`src/rtl/mux_pkg.sv`:
```
// ---------------------------------------------------------------------------
// mux_pkg
//   Shared definitions for the scanning display multiplexer and its helpers.
//   - MODE_AUTO / MODE_MANUAL : encoding of the Mode input.
//   - clog2()                 : ceiling log2 for flows lacking $clog2 in
//                               parameter expressions (clog2(1) = 0).
// ---------------------------------------------------------------------------
package mux_pkg;

   localparam logic MODE_AUTO   = 1'b0;
   localparam logic MODE_MANUAL = 1'b1;

   function automatic int unsigned clog2(input int unsigned v);
      int unsigned r;
      int unsigned x;
      r = 0;
      x = (v > 0) ? v - 1 : 0;
      while (x > 0) begin
         r = r + 1;
         x = x >> 1;
      end
      return r;
   endfunction

endpackage : mux_pkg

```
`src/rtl/tick_gen.sv`:
```
// ---------------------------------------------------------------------------
// tick_gen
//   Prescaler producing a one-cycle tick on the last count of each period
//   (count PRESCALE-1). The counter runs 0..PRESCALE-1 while en=1 and holds
//   while en=0. clr (qualified by en) forces the count back to 0 and masks
//   the tick, so a period restarted by clr is always a full PRESCALE cycles.
//
//   Ports:
//     clk   in  1  rising-edge clock
//     rst_n in  1  asynchronous active-low reset (count -> 0)
//     en    in  1  count enable; 0 freezes the counter and masks the tick
//     clr   in  1  hold counter at 0 (while enabled)
//     tick  out 1  high in the cycle the counter sits at PRESCALE-1
// ---------------------------------------------------------------------------
module tick_gen
   import mux_pkg::*;
#(
   parameter int unsigned PRESCALE = 50000
)(
   input  logic clk,
   input  logic rst_n,
   input  logic en,
   input  logic clr,
   output logic tick
);

   // At least one counter bit so PRESCALE=1 still elaborates; the counter
   // then sits at 0 and the tick fires every enabled cycle.
   localparam int unsigned CNT_W = (PRESCALE > 1) ? clog2(PRESCALE) : 1;
   localparam logic [CNT_W-1:0] LAST = CNT_W'(PRESCALE - 1);

   logic [CNT_W-1:0] cnt_q;
   logic [CNT_W-1:0] cnt_d;
   logic             at_last;

   assign at_last = (cnt_q == LAST);

   always_comb begin
      cnt_d = cnt_q;
      if (en) begin
         if (clr || at_last) cnt_d = '0;
         else                cnt_d = cnt_q + CNT_W'(1);
      end
   end

   always_ff @(posedge clk or negedge rst_n) begin
      if (!rst_n) cnt_q <= '0;
      else        cnt_q <= cnt_d;
   end

   assign tick = en & ~clr & at_last;

endmodule : tick_gen

```
`src/rtl/mux_scan_nto1.sv`:
```
// ---------------------------------------------------------------------------
// mux_scan_nto1
//   Registered N-to-1 word multiplexer feeding the display drivers. The
//   channel either auto-scans (one channel per PRESCALE cycles) or follows
//   Sel. Per-channel blanking suppresses both the word and the one-hot
//   enable of the current channel.
//
//   Ports:
//     Clk    in   1              rising-edge clock
//     Rst_n  in   1              asynchronous active-low reset
//     En     in   1              global enable; 0 freezes all state
//     Mode   in   1              0 = auto-scan, 1 = manual select
//     Sel    in   SEL_W          manual channel index (>= NUM_CH ignored)
//     W      in   NUM_CH*DATA_W  channel words, channel k at W[k*DATA_W +: DATA_W]
//     Blank  in   NUM_CH         per-channel blank mask, 1 = suppressed
//     F      out  DATA_W         registered selected word
//     Ch     out  SEL_W          registered current channel index
//     Ch_en  out  NUM_CH         registered one-hot enable of current channel
//     Wrap   out  1              one-cycle pulse on auto step NUM_CH-1 -> 0
// ---------------------------------------------------------------------------
module mux_scan_nto1
   import mux_pkg::*;
#(
   parameter int unsigned DATA_W   = 4,
   parameter int unsigned NUM_CH   = 16,
   parameter int unsigned SEL_W    = clog2(NUM_CH),
   parameter int unsigned PRESCALE = 50000
)(
   input  logic                     Clk,
   input  logic                     Rst_n,
   input  logic                     En,
   input  logic                     Mode,
   input  logic [SEL_W-1:0]         Sel,
   input  logic [NUM_CH*DATA_W-1:0] W,
   input  logic [NUM_CH-1:0]        Blank,
   output logic [DATA_W-1:0]        F,
   output logic [SEL_W-1:0]         Ch,
   output logic [NUM_CH-1:0]        Ch_en,
   output logic                     Wrap
);

   localparam logic [SEL_W-1:0] LAST_CH = SEL_W'(NUM_CH - 1);

   logic              tick;
   logic              manual;
   logic              sel_ok;
   logic [SEL_W-1:0]  ch_next;

   logic [SEL_W-1:0]  ch_q,   ch_d;
   logic [NUM_CH-1:0] chen_q, chen_d;
   logic [DATA_W-1:0] f_q,    f_d;
   logic              wrap_q, wrap_d;

   assign manual = (Mode == MODE_MANUAL);
   assign sel_ok = (32'(Sel) < NUM_CH);

   // Prescaler is cleared in manual mode so that a return to auto mode
   // starts with a full slot on the current channel.
   tick_gen #(
      .PRESCALE (PRESCALE)
   ) u_tick (
      .clk   (Clk),
      .rst_n (Rst_n),
      .en    (En),
      .clr   (manual),
      .tick  (tick)
   );

   // Next channel: auto steps on the prescaler tick, manual follows an
   // in-range Sel and otherwise keeps the current channel.
   always_comb begin
      ch_next = ch_q;
      if (!manual) begin
         if (tick) ch_next = (ch_q == LAST_CH) ? '0 : ch_q + SEL_W'(1);
      end else if (sel_ok) begin
         ch_next = Sel;
      end
   end

   // Decode and word select are both driven from ch_next so Ch, Ch_en and F
   // always describe the same channel in the same cycle.
   always_comb begin
      ch_d   = ch_q;
      chen_d = chen_q;
      f_d    = f_q;
      if (En) begin
         ch_d   = ch_next;
         chen_d = '0;
         f_d    = '0;
         for (int unsigned k = 0; k < NUM_CH; k++) begin
            if (ch_next == SEL_W'(k) && !Blank[k]) begin
               chen_d[k] = 1'b1;
               f_d       = W[k*DATA_W +: DATA_W];
            end
         end
      end
   end

   // tick is already qualified by En and by auto mode, so Wrap drops to 0
   // on any disabled or manual cycle.
   always_comb begin
      wrap_d = tick & (ch_q == LAST_CH);
   end

   always_ff @(posedge Clk or negedge Rst_n) begin
      if (!Rst_n) begin
         ch_q   <= '0;
         chen_q <= '0;
         f_q    <= '0;
         wrap_q <= 1'b0;
      end else begin
         ch_q   <= ch_d;
         chen_q <= chen_d;
         f_q    <= f_d;
         wrap_q <= wrap_d;
      end
   end

   assign F     = f_q;
   assign Ch    = ch_q;
   assign Ch_en = chen_q;
   assign Wrap  = wrap_q;

endmodule : mux_scan_nto1

```
`config.mk`:
```
export PLATFORM = asap7
export DESIGN_NAME = mux_scan_nto1
export DESIGN_NICKNAME = d
export VERILOG_FILES = /design/src/rtl/mux_pkg.sv /design/src/rtl/tick_gen.sv /design/src/rtl/mux_scan_nto1.sv
export SDC_FILE = /design/constraint.sdc
export NUM_CORES = 1
export LEC_CHECK = 0
export BUFFER_PORTS_ARGS = -buffer_cell BUFx2_ASAP7_75t_R
export CAP_MARGIN = 20
export CORE_MARGIN = 0.5
export CORE_UTILIZATION = 52
export CORNER = TC
export CTS_CLUSTER_DIAMETER = 10
export DETAILED_ROUTE_END_ITERATION = 8
export GPL_ROUTABILITY_DRIVEN = 0
export PLACE_DENSITY = 0.81
export SLEW_MARGIN = 20
export SYNTH_ARGS = -nofsm -noshare
export SYNTH_HDL_FRONTEND = slang
export SYNTH_HIERARCHICAL = 1
export SYNTH_MINIMUM_KEEP_SIZE = 0
export SYNTH_SLANG_ARGS = --single-unit
```
`constraint.sdc`:
```
# times in ps, capacitances in fF
create_clock -name Clk -period 660 [get_ports Clk]
set_input_delay 33 -clock Clk [delete_from_list [all_inputs] [get_ports Clk]]
set_output_delay 33 -clock Clk [all_outputs]
set_load 2 [all_outputs]
```
==> results of run 1 <==
==> layer usage <==
metal	up-vias	routed length, um
M6	2	0
M7	-	0
M5	2	71
M3	368	479
M1	1441	-
M2	1967	337
M4	92	152
==> metrics by stage <==
stage / cells / worst slack, ps / utilization [%]
finish: 552 / 120 / 67.1
CTS: 552 / 125 / 67.1
detailed placement: 544 / 133 / 66.3
global placement: 544 / 138 / 66.3
global route: 552 / 109 / 67.1
floorplan: 379 / 167 / -
==> placed cells by master, fill, tap and decap left out, drive strengths merged <==
cell / count
AO221: 10
AOI21: 6
AND3: 31
OR4: 10
OA31: 1
AND2: 11
INV: 68
AND4: 5
DFFASRHQN: 41
AO33: 5
OR3: 17
AO222: 4
AO22: 6
AO32: 2
XOR2: 4
AND5: 2
OR5: 4
AO21: 34
AO211: 1
OA211: 2
OA22: 4
TIEHI: 41
NOR2: 19
OA21: 8
XNOR2: 3
OR2: 12
AOI211: 1
AOI22: 1
BUF: 118
NAND2: 9
OAI21: 6
==> worst max-delay path: cells and delay by family, from the launching register on <==
family | cells | cell delay (ps)
simple gates | 6 | 279
compound gates | 4 | 146
flops | 1 | 84
buf+inv | 2 | 25
==> registers in the layout, summed over array words and instances, names as in the netlist <==
signal        count
u_tick/cnt_q     16
Ch_en            16
Ch                4
Wrap              1
F                 4
==> kinds of logic after synthesis <==
kind of cell	count (synthesis)	share of synthesized area, %
and+or+nand+nor	120	25.8
buffers and inverters	79	10.1
DFF	41	36.3
xor gates and xnor gates	7	2.62
AOI/OAI and AO/OA	91	25.0
other	2	0.204
==> how the worst min path moves through the flow <==
stage                                      startpoint                           to  slack, ps  cells after the start
final                                           Rst_n        Ch_en[10]$_DFFE_PN0P_          2                      1
after global routing                            Rst_n         Ch_en[8]$_DFFE_PN0P_          6                      1
after CTS                                       Rst_n             F[3]$_DFFE_PN0P_          4                      1
after global placement    u_tick/cnt_q[3]$_DFFE_PN0P_  u_tick/cnt_q[3]$_DFFE_PN0P_         71                      2
after detailed placement                        Rst_n         Ch_en[5]$_DFFE_PN0P_         70                      1
after floorplan                                 Rst_n            Ch[0]$_DFFE_PN0P_         12                      0
==> cell type report <==
class | instances | area, um^2 | area share, %
well taps | 66 | 1.92 | 3.57
clock inverters | 3 | 0.321 | 0.595
clock buffers | 5 | 0.365 | 0.676
inverters | 65 | 2.87 | 5.33
flip-flops and latches | 41 | 15.5 | 28.8
tie cells | 41 | 1.79 | 3.33
repair buffers | 113 | 8.25 | 15.3
multi-input cells | 218 | 22.9 | 42.4
==> where the power goes <==
part | leakage (uW) | switching [uW] | internal [uW]
Combinational | 0.0336 | 23.6 | 24.2
Clock | 0.000750 | 28.5 | 10.7
Sequential | 0.00612 | 4.82 | 51.6
==> impl_metrics.yaml, run 1 <==
routing:
  drtAntennaViolNets: 0
  vias: 3872
  drt_first_iter_violations: 94
  drc: 0
  drt_first_pass_iters: 4
  drt_wl_total_mm: 1.04
  viasPerCell: 7.01
  post_drt_wl_per_cell_um: 1.88
yosys:
  ys_async_sr_fraction_pct: 100
  yosysSeqAreaShare_pct: 36.3
  avgSynthCellArea_um2: 0.126
  postSynthCellCount: 340
  ys_warn_count: 33
  synth-seq-cells: 41
  ys_types: 40
  syn-cell-area_um2: 42.8
  synth.largest_area_cell: "DFFASRHQNx1"
  synth.area.top_cells: "DFFASRHQNx1 (36%), AO21x1 (7.0%), INVx1 (6.5%)"
  synth_common_cells: "INVx1 (64), DFFASRHQNx1 (41), AO21x1 (34), AND3x1 (29), NOR2x1 (19)"
  yosysMostFrequentCell: "INVx1"
  synth-main-ff-cell: "DFFASRHQNx1"
  synth_top_area_share_pct: 36.3
critical_path:
  reg2reg_to: "F[2]$_DFFE_PN0P_"
  endpoint_kind: "flop"
  cpMaxStageDelayCell: "DFFASRHQNx1"
  crit_chain: "OR4x1, OR2x2, INVx1, AND4x1, INVx3, OR4x1, AO33x2, AND3x1, AO222x2, AO21x1, OR3x1, OA22x2"
  cp-startpoint: "u_tick/cnt_q[0]$_DFFE_PN0P_"
  path_class: "reg2reg"
  required_ps: 713
  critPathArrivalTime_ps: 593
  timing.rr.start: "u_tick/cnt_q[0]$_DFFE_PN0P_"
  cpMostUsedCell: "OR4x1"
  rrSetupSlack_ps: 120
  slowest_delay_ps: 84
  worst-path-max-fanout: 10
  r2r_cells: 12
  startpoint_type: "flop"
  endpoint: "F[2]$_DFFE_PN0P_"
place:
  placed_area_um2: 53.2
  port_buffers: 112
  dp_hpwl_um: 814
power_and_ir_drop:
  leakage_uw: 0.0405
  vdd_drop_max_mv: 1.03
  total_power_uw: 144
  powerDensity_mw_per_mm2: 2660
sta:
  max_freq_mhz: 1850
  fin_crit_sh_pct: 81.8
  rsz0062_at_grt: "false"
  period_needed_ps: 540
  maxSlewViolCount: 0
  fin_setup_tns_ps: 0
  relSlewSlack_pct: 40.1
  worstMarginPinSlew_ps: 192
  fin_worst_skew_ps: 7.99
  hold_ws_ps: 1.73
  hold_viol: 0
  setup_violations: 0
finish:
  final_nets: 573
  diodes: 0
  area_growth_syn_to_layout_pct: 26.0
  fillCellCount: 455
  drive_gt1_share_pct: 37.4
  finalInstanceArea_um2: 53.9
clock_network:
  numCtsBuffers: 5
  cts-resized-gates: 0
  clkTransAtPathRegs_ps: 47
  postCtsHoldBufs: 0
  clk_latency_ps: 59
  cts_tree: "done"
  clockBufferDepth: 2
  cts_setup_buffers: 0
  cts.sinks: 41
  h-tree-depth: 2
  clockRootBuffer: "BUFx2"
global_route:
  grt_overflow: 0
  m4_usage_pct: 3.54
  grt_pass1_vias: 3499
  track_usage_pct: 12.3
  grt_max_degree: 42
  grt_pass1_wl_mm: 1.57
  use_m2_pct: 28.0
  m3_usage_pct: 24.1
  grt_most_used_layer: "M2"
floorplanning:
  io-pin-count: 113
  die_area_um2: 101
  die_h_um: 10.1
  die_w_um: 10.1
  start_util_pct: 53.3
  rows: 33
  coreArea_um2: 80.4
worst_hold_path:
  hp-class: "in2async"
job:
  cap_violations: 0
run_status:
  status: "finished, final reports clean"
Note: power is estimated with default switching activity, not from simulation.
==> run 2: changes to the inputs <==
ABC_AREA = 1   (was not set)
CORE_UTILIZATION = 54   (was 52)
PLACE_DENSITY = 0.82   (was 0.81)
clock period = 557 ps   (was 660 ps; I/O delays follow)
==> impl_metrics.yaml, run 2 <==
yosys:
  synth.area.top_cells: "DFFASRHQNx1 (31%), NOR2x1 (12%), NAND2x1 (8.6%)"
  ys_warn_count: 33
  postSynthCellCount: 404
  synth-main-ff-cell: "DFFASRHQNx1"
  ys_types: 32
  synth_common_cells: "NOR2x1 (70), INVx1 (58), NAND2x1 (49), DFFASRHQNx1 (41), AO21x1 (28)"
  synth-seq-cells: 41
  yosysMostFrequentCell: "NOR2x1"
  synth_top_area_share_pct: 31.2
  syn-cell-area_um2: 49.7
  synth.largest_area_cell: "DFFASRHQNx1"
  avgSynthCellArea_um2: 0.123
  yosysSeqAreaShare_pct: 31.2
  ys_async_sr_fraction_pct: 100
sta:
  worstMarginPinSlew_ps: 197
  max_freq_mhz: 1900
  rsz0062_at_grt: "false"
  fin_setup_tns_ps: 0
  fin_worst_skew_ps: 5.17
  fin_crit_sh_pct: 94.6
  period_needed_ps: 527
  maxSlewViolCount: 0
  hold_viol: 0
  fin_ws_ps: 30.2
  relSlewSlack_pct: 38.4
  setup_violations: 0
floorplanning:
  die_h_um: 10.6
  coreArea_um2: 90.3
  rows: 35
  io-pin-count: 113
  die_w_um: 10.6
  die_area_um2: 112
  start_util_pct: 55.1
power_and_ir_drop:
  leakage_uw: 0.0454
  sequentialPowerShare_pct: 36.6
  vdd_drop_max_mv: 1.27
  p_sw_share_pct: 41.1
  switching_power_uw: 77.5
  clkPwrFrac_pct: 24.8
  p_int_uw: 111
  powerDensity_mw_per_mm2: 3080
  total_power_uw: 188
  power_frac_comb_pct: 38.7
clock_network:
  clockBufferDepth: 2
  clockRootBuffer: "BUFx2"
  h-tree-depth: 2
  clkTransAtPathRegs_ps: 38
  cts_tree: "done"
  cts-resized-gates: 0
  cts.sinks: 41
  cts_setup_buffers: 0
  numCtsBuffers: 5
  clk_latency_ps: 55
job:
  cap_violations: 0
finish:
  ff_latch_area_um2: 15.5
  layout_common_cells: "BUFx2 (119), NOR2x1 (70), INVx1 (58)"
  final_common_cell: "BUFx2"
  layout.core_utilization_pct: 67.7
  drive_gt1_share_pct: 32.5
  final_nets: 641
  diodes: 0
  fillCellCount: 510
  area_growth_syn_to_layout_pct: 22.9
  multi_input_area_um2: 29.4
routing:
  drt_first_pass_iters: 4
  drt_wl_total_um: 995
  drt_first_iter_violations: 102
  drc: 0
  drtAntennaViolNets: 0
  vias: 3880
  viasPerCell: 6.22
  post_drt_wl_per_cell_um: 1.59
critical_path:
  endpoint_kind: "flop"
  worst-path-max-fanout: 7
  critPathArrivalTime_ps: 562
  startpoint_type: "flop"
  path_class: "reg2reg"
  required_ps: 592
run_status:
  status: "finished, final reports clean"
global_route:
  grt_pass1_wl_mm: 1.61
  grt_overflow: 0
  use_m2_pct: 22.9
  grt_most_used_layer: "M3"
  grt_max_degree: 48
  grt_pass1_vias: 3852
  track_usage_pct: 11.3
  m4_usage_pct: 3.09
  m3_usage_pct: 24.9
place:
  port_buffers: 112
  dp_hpwl_um: 835
  place_ws_ps: 37.9
worst_hold_path:
  hp-class: "in2reg"
==> run 2: changes by cell type after synthesis, moves of 10 or more <==
cell / before / now
AOI21x1: 6 / 16
NAND2x1: 9 / 49
NOR3x1: 0 / 10
NAND3x1: 0 / 18
OAI21x1: 6 / 19
AND3x1: 29 / 7
OR2x2: 11 / 1
AO221x1: 10 / 0
NOR2x1: 19 / 70
OR3x1: 17 / 6
==> run 2: worst max-delay path, cell delays in order (launching register included) <==
cell         delay, ps
DFFASRHQNx1         86
AND2x2              34
NAND2x1             15
NOR3x1              20
NAND2x1             17
NOR2x1              29
INVx4               19
NOR2x2              17
NAND2x2             25
OAI21x1             15
OAI21x1             45
AND2x4              35
INVx3                8
OR3x1               52
OA21x2              38
NAND3x1             14
NOR2x1              17
AOI22x1             16
==> run 2: what timing repair did <==
action | in CTS | in global routing
hold buffers | 0 | 1
endpoints found under the setup margin | 0 | 0
hold endpoints to repair | 0 | 1
==> run 2: per-layer routing <==
metal  vias to the layer above  routed length, um
M1                        1524                  -
M3                         257                523
M2                        2020                334
M7                           -                  0
M5                           0                 44
M4                          79                 93
M6                           0                  0
==> run 2: final timing paths <==
kind	endpoint	slack [ps]	startpoint	depth (start not counted)
hold reg to reg	F[2]$_DFFE_PN0P_	57	F[2]$_DFFE_PN0P_	1
setup reg to reg	F[2]$_DFFE_PN0P_	30	u_tick/cnt_q[10]$_DFFE_PN0P_	17
hold / removal	F[0]$_DFFE_PN0P_	4	W[44]	4
setup / recovery	F[2]$_DFFE_PN0P_	30	u_tick/cnt_q[10]$_DFFE_PN0P_	17
max in group asynchronous	Ch_en[6]$_DFFE_PN0P_	498	Rst_n	2
min in group asynchronous	Ch_en[8]$_DFFE_PN0P_	12	Rst_n	2
==> run 2: cell type report <==
cell class	instances	area share [%]
tie cells	41	2.93
well taps	70	3.34
repair buffers	114	13.6
clock inverters	1	0.119
multi-input cells	281	48.1
flip-flops and latches	41	25.4
clock buffers	7	1.00
inverters	69	5.49
==> run 2: logic make-up (layout without fill, tap and decap cells) <==
logic type | Yosys count | in the layout | synth area share, %
AO/OA/AOI/OAI | 75 | 75 | 15.9
XOR/XNOR | 9 | 9 | 2.90
buffers and inverters | 80 | 191 | 9.50
flip-flops | 41 | 41 | 31.2
other | 2 | 41 | 0.176
AND/OR/NAND/NOR | 197 | 197 | 40.2
==> run 2: stage by stage <==
step / hold WS, ps / instance area [um^2] / cells
finish: 4.10 / 61.1 / 624
detailed placement: 59.1 / 60.4 / 615
global placement: 60.1 / 60.4 / 615
CTS: 1.36 / 61.1 / 623
global route: 1.44 / 61.1 / 624
floorplan: 6.69 / 51.5 / 443
==> run 2: power by group through the flow <==
stage / sequential (uW) / clock [uW] / combinational, uW
after floorplan: 69.2 / 0 / 55.3
after global placement: 71.1 / 0 / 72.2
after detailed placement: 71.1 / 0 / 72.8
after CTS: 69.0 / 46.9 / 72.9
after global routing: 69.4 / 49.7 / 76.2
final: 68.9 / 46.7 / 72.8
==> run 3: changes to the inputs <==
MAX_ROUTING_LAYER = M5   (was not set)
clock period = 550 ps   (was 557 ps; I/O delays follow)
==> impl_metrics.yaml, run 3 (same netlist as run 2, synthesis figures left out) <==
run_status:
  status: "complete, but fails checks"
  failed_checks: "hold timing"
floorplanning:
  die_w_um: 10.6
  die_area_um2: 112
  die_h_um: 10.6
  rows: 35
  io-pin-count: 113
  coreArea_um2: 90.3
  start_util_pct: 55.1
finish:
  final_nets: 642
  drive_gt1_share_pct: 32.6
  final_common_cell: "BUFx2"
  area_growth_syn_to_layout_pct: 23.2
  layout_common_cells: "BUFx2 (118), NOR2x1 (70), INVx1 (58)"
  diodes: 0
  layout.core_utilization_pct: 67.9
  layoutNonFillerInstCount: 625
worst_hold_path:
  hp-class: "in2async"
sta:
  rsz0062_at_grt: "false"
  maxSlewViolCount: 0
  fin_worst_skew_ps: 5.63
  fin_setup_tns_ps: 0
  relSlewSlack_pct: 37.8
  worstMarginPinSlew_ps: 199
  hold_viol: 2
  fin_crit_sh_pct: 96.3
  max_freq_mhz: 1890
  hold_ws_ps: -2.52
  setup_violations: 0
  period_needed_ps: 530
global_route:
  grt_overflow: 0
  grt_pass1_vias: 3956
  grt_max_degree: 48
  grt_pass1_wl_mm: 1.70
  track_usage_pct: 15.3
place:
  dp_cells: 616
  port_buffers: 112
  dp_hpwl_um: 866
routing:
  m4WireLength_um: 83
  vias: 3838
  drc: 0
  drt_first_iter_violations: 49
  drtAntennaViolNets: 0
  viasPerCell: 6.14
  drt_first_pass_iters: 4
  wl_m2_um: 350
  drt_wl_total_mm: 1.03
  dr_wl_m3_um: 543
  post_drt_wl_per_cell_um: 1.65
critical_path:
  path_class: "reg2reg"
  crit_chain: "AND2x2, NAND2x1, NOR3x1, NAND2x1, NOR2x1, INVx4, NOR2x2, NAND2x2, OAI21x1, OAI21x1, AND2x4, INVx3, OR3x1, OA21x2, NAND3x1, NOR2x1, AOI22x1"
  path_buf_inv: 2
  critical-path-top-delay-family: "simple AND/OR/NAND/NOR gates"
  timing.rr.start: "u_tick/cnt_q[10]$_DFFE_PN0P_"
  startpoint_type: "flop"
  critPathArrivalTime_ps: 565
  worst-path-max-fanout: 7
  slowest_delay_ps: 88
  cp-startpoint: "u_tick/cnt_q[10]$_DFFE_PN0P_"
  required_ps: 585
  endpoint_kind: "flop"
  cpMaxStageDelayCell: "DFFASRHQNx1"
clock_network:
  cts_setup_buffers: 0
  clk_latency_ps: 55
  cts.sinks: 41
  clockBufferDepth: 2
  clockRootBuffer: "BUFx2"
  cts-resized-gates: 0
  clkTransAtPathRegs_ps: 40
  postCtsHoldBufs: 0
  numCtsBuffers: 5
  h-tree-depth: 2
  cts_tree: "done"
power_and_ir_drop:
  total_power_uw: 192
  p_sw_share_pct: 41.2
  sequentialPowerShare_pct: 36.4
  powerDensity_mw_per_mm2: 3130
  leakage_uw: 0.0457
  p_int_uw: 113
  switching_power_uw: 79.1
  clkPwrFrac_pct: 24.6
  vdd_drop_max_mv: 1.05
  power_frac_comb_pct: 38.9
job:
  cap_violations: 0
run 3: per-layer routing:
| layer | GRT usage [%] | part of all wire [%] | vias up |
|---|---|---|---|
| M5 | 4.33 | 5.3 | 0 |
| M7 | - | 0 | - |
| M2 | 24.6 | 34 | 1989 |
| M3 | 25.6 | 53 | 251 |
| M6 | - | 0 | 0 |
| M1 | - | - | 1526 |
| M4 | 2.80 | 8.0 | 72 |
run 3: power by group through the flow:
stage / Clock [uW] / Combinational [uW] / Sequential, uW
detailed placement: 0 / 73.8 / 72.1
CTS: 47.8 / 74.0 / 70.0
finish: 47.3 / 74.8 / 70.0
global placement: 0 / 73.1 / 71.9
floorplan: 0 / 56.0 / 70.1
global route: 50.4 / 78.1 / 70.4
run 3: through the flow:
| step | instance area (um^2) | hold slack, ps | setup WS, ps |
|---|---|---|---|
| 3_3_place_gp | 60.5 | 60.0 | 41.2 |
| 4_1_cts | 61.1 | 2.15 | 22.8 |
| 5_1_grt | 61.3 | 2.30 | 0.784 |
| 2_1_floorplan | 51.5 | 6.34 | 71.9 |
| 6_report | 61.3 | -2.52 | 20.1 |
| 3_5_place_dp | 60.5 | 59.9 | 28.8 |
run 3: layout make-up:
cell class / instances / area [um^2]
Clock inverter: 1 / 0.0729
Timing Repair Buffer: 115 / 8.49
Multi-Input combinational cell: 281 / 29.4
Inverter: 69 / 3.35
Tap cell: 70 / 2.04
Fill cell: 496 / 29.0
Sequential cell: 41 / 15.5
Clock buffer: 7 / 0.612
Tie cell: 41 / 1.79
run 3: path summary, 6_finish.rpt:
kind / endpoint / slack (ps) / depth (start not counted)
setup / recovery: F[2]$_DFFE_PN0P_ / 20 / 17
hold / removal: Ch_en[8]$_DFFE_PN0P_ / -3 / 1
setup reg to reg: F[2]$_DFFE_PN0P_ / 20 / 17
hold reg to reg: F[2]$_DFFE_PN0P_ / 61 / 1
max in group asynchronous: u_tick/cnt_q[1]$_DFFE_PN0P_ / 506 / 1
min in group Clk: F[0]$_DFFE_PN0P_ / 5 / 4
run 3: worst register-to-register path, stage by stage, from the launching register on:
cell         delay, ps
DFFASRHQNx1         88
AND2x2              35
NAND2x1             15
NOR3x1              21
NAND2x1             18
NOR2x1              29
INVx4               20
NOR2x2              18
NAND2x2             25
OAI21x1             15
OAI21x1             45
AND2x4              36
INVx3                8
OR3x1               52
OA21x2              39
NAND3x1             14
NOR2x1              16
AOI22x1             16
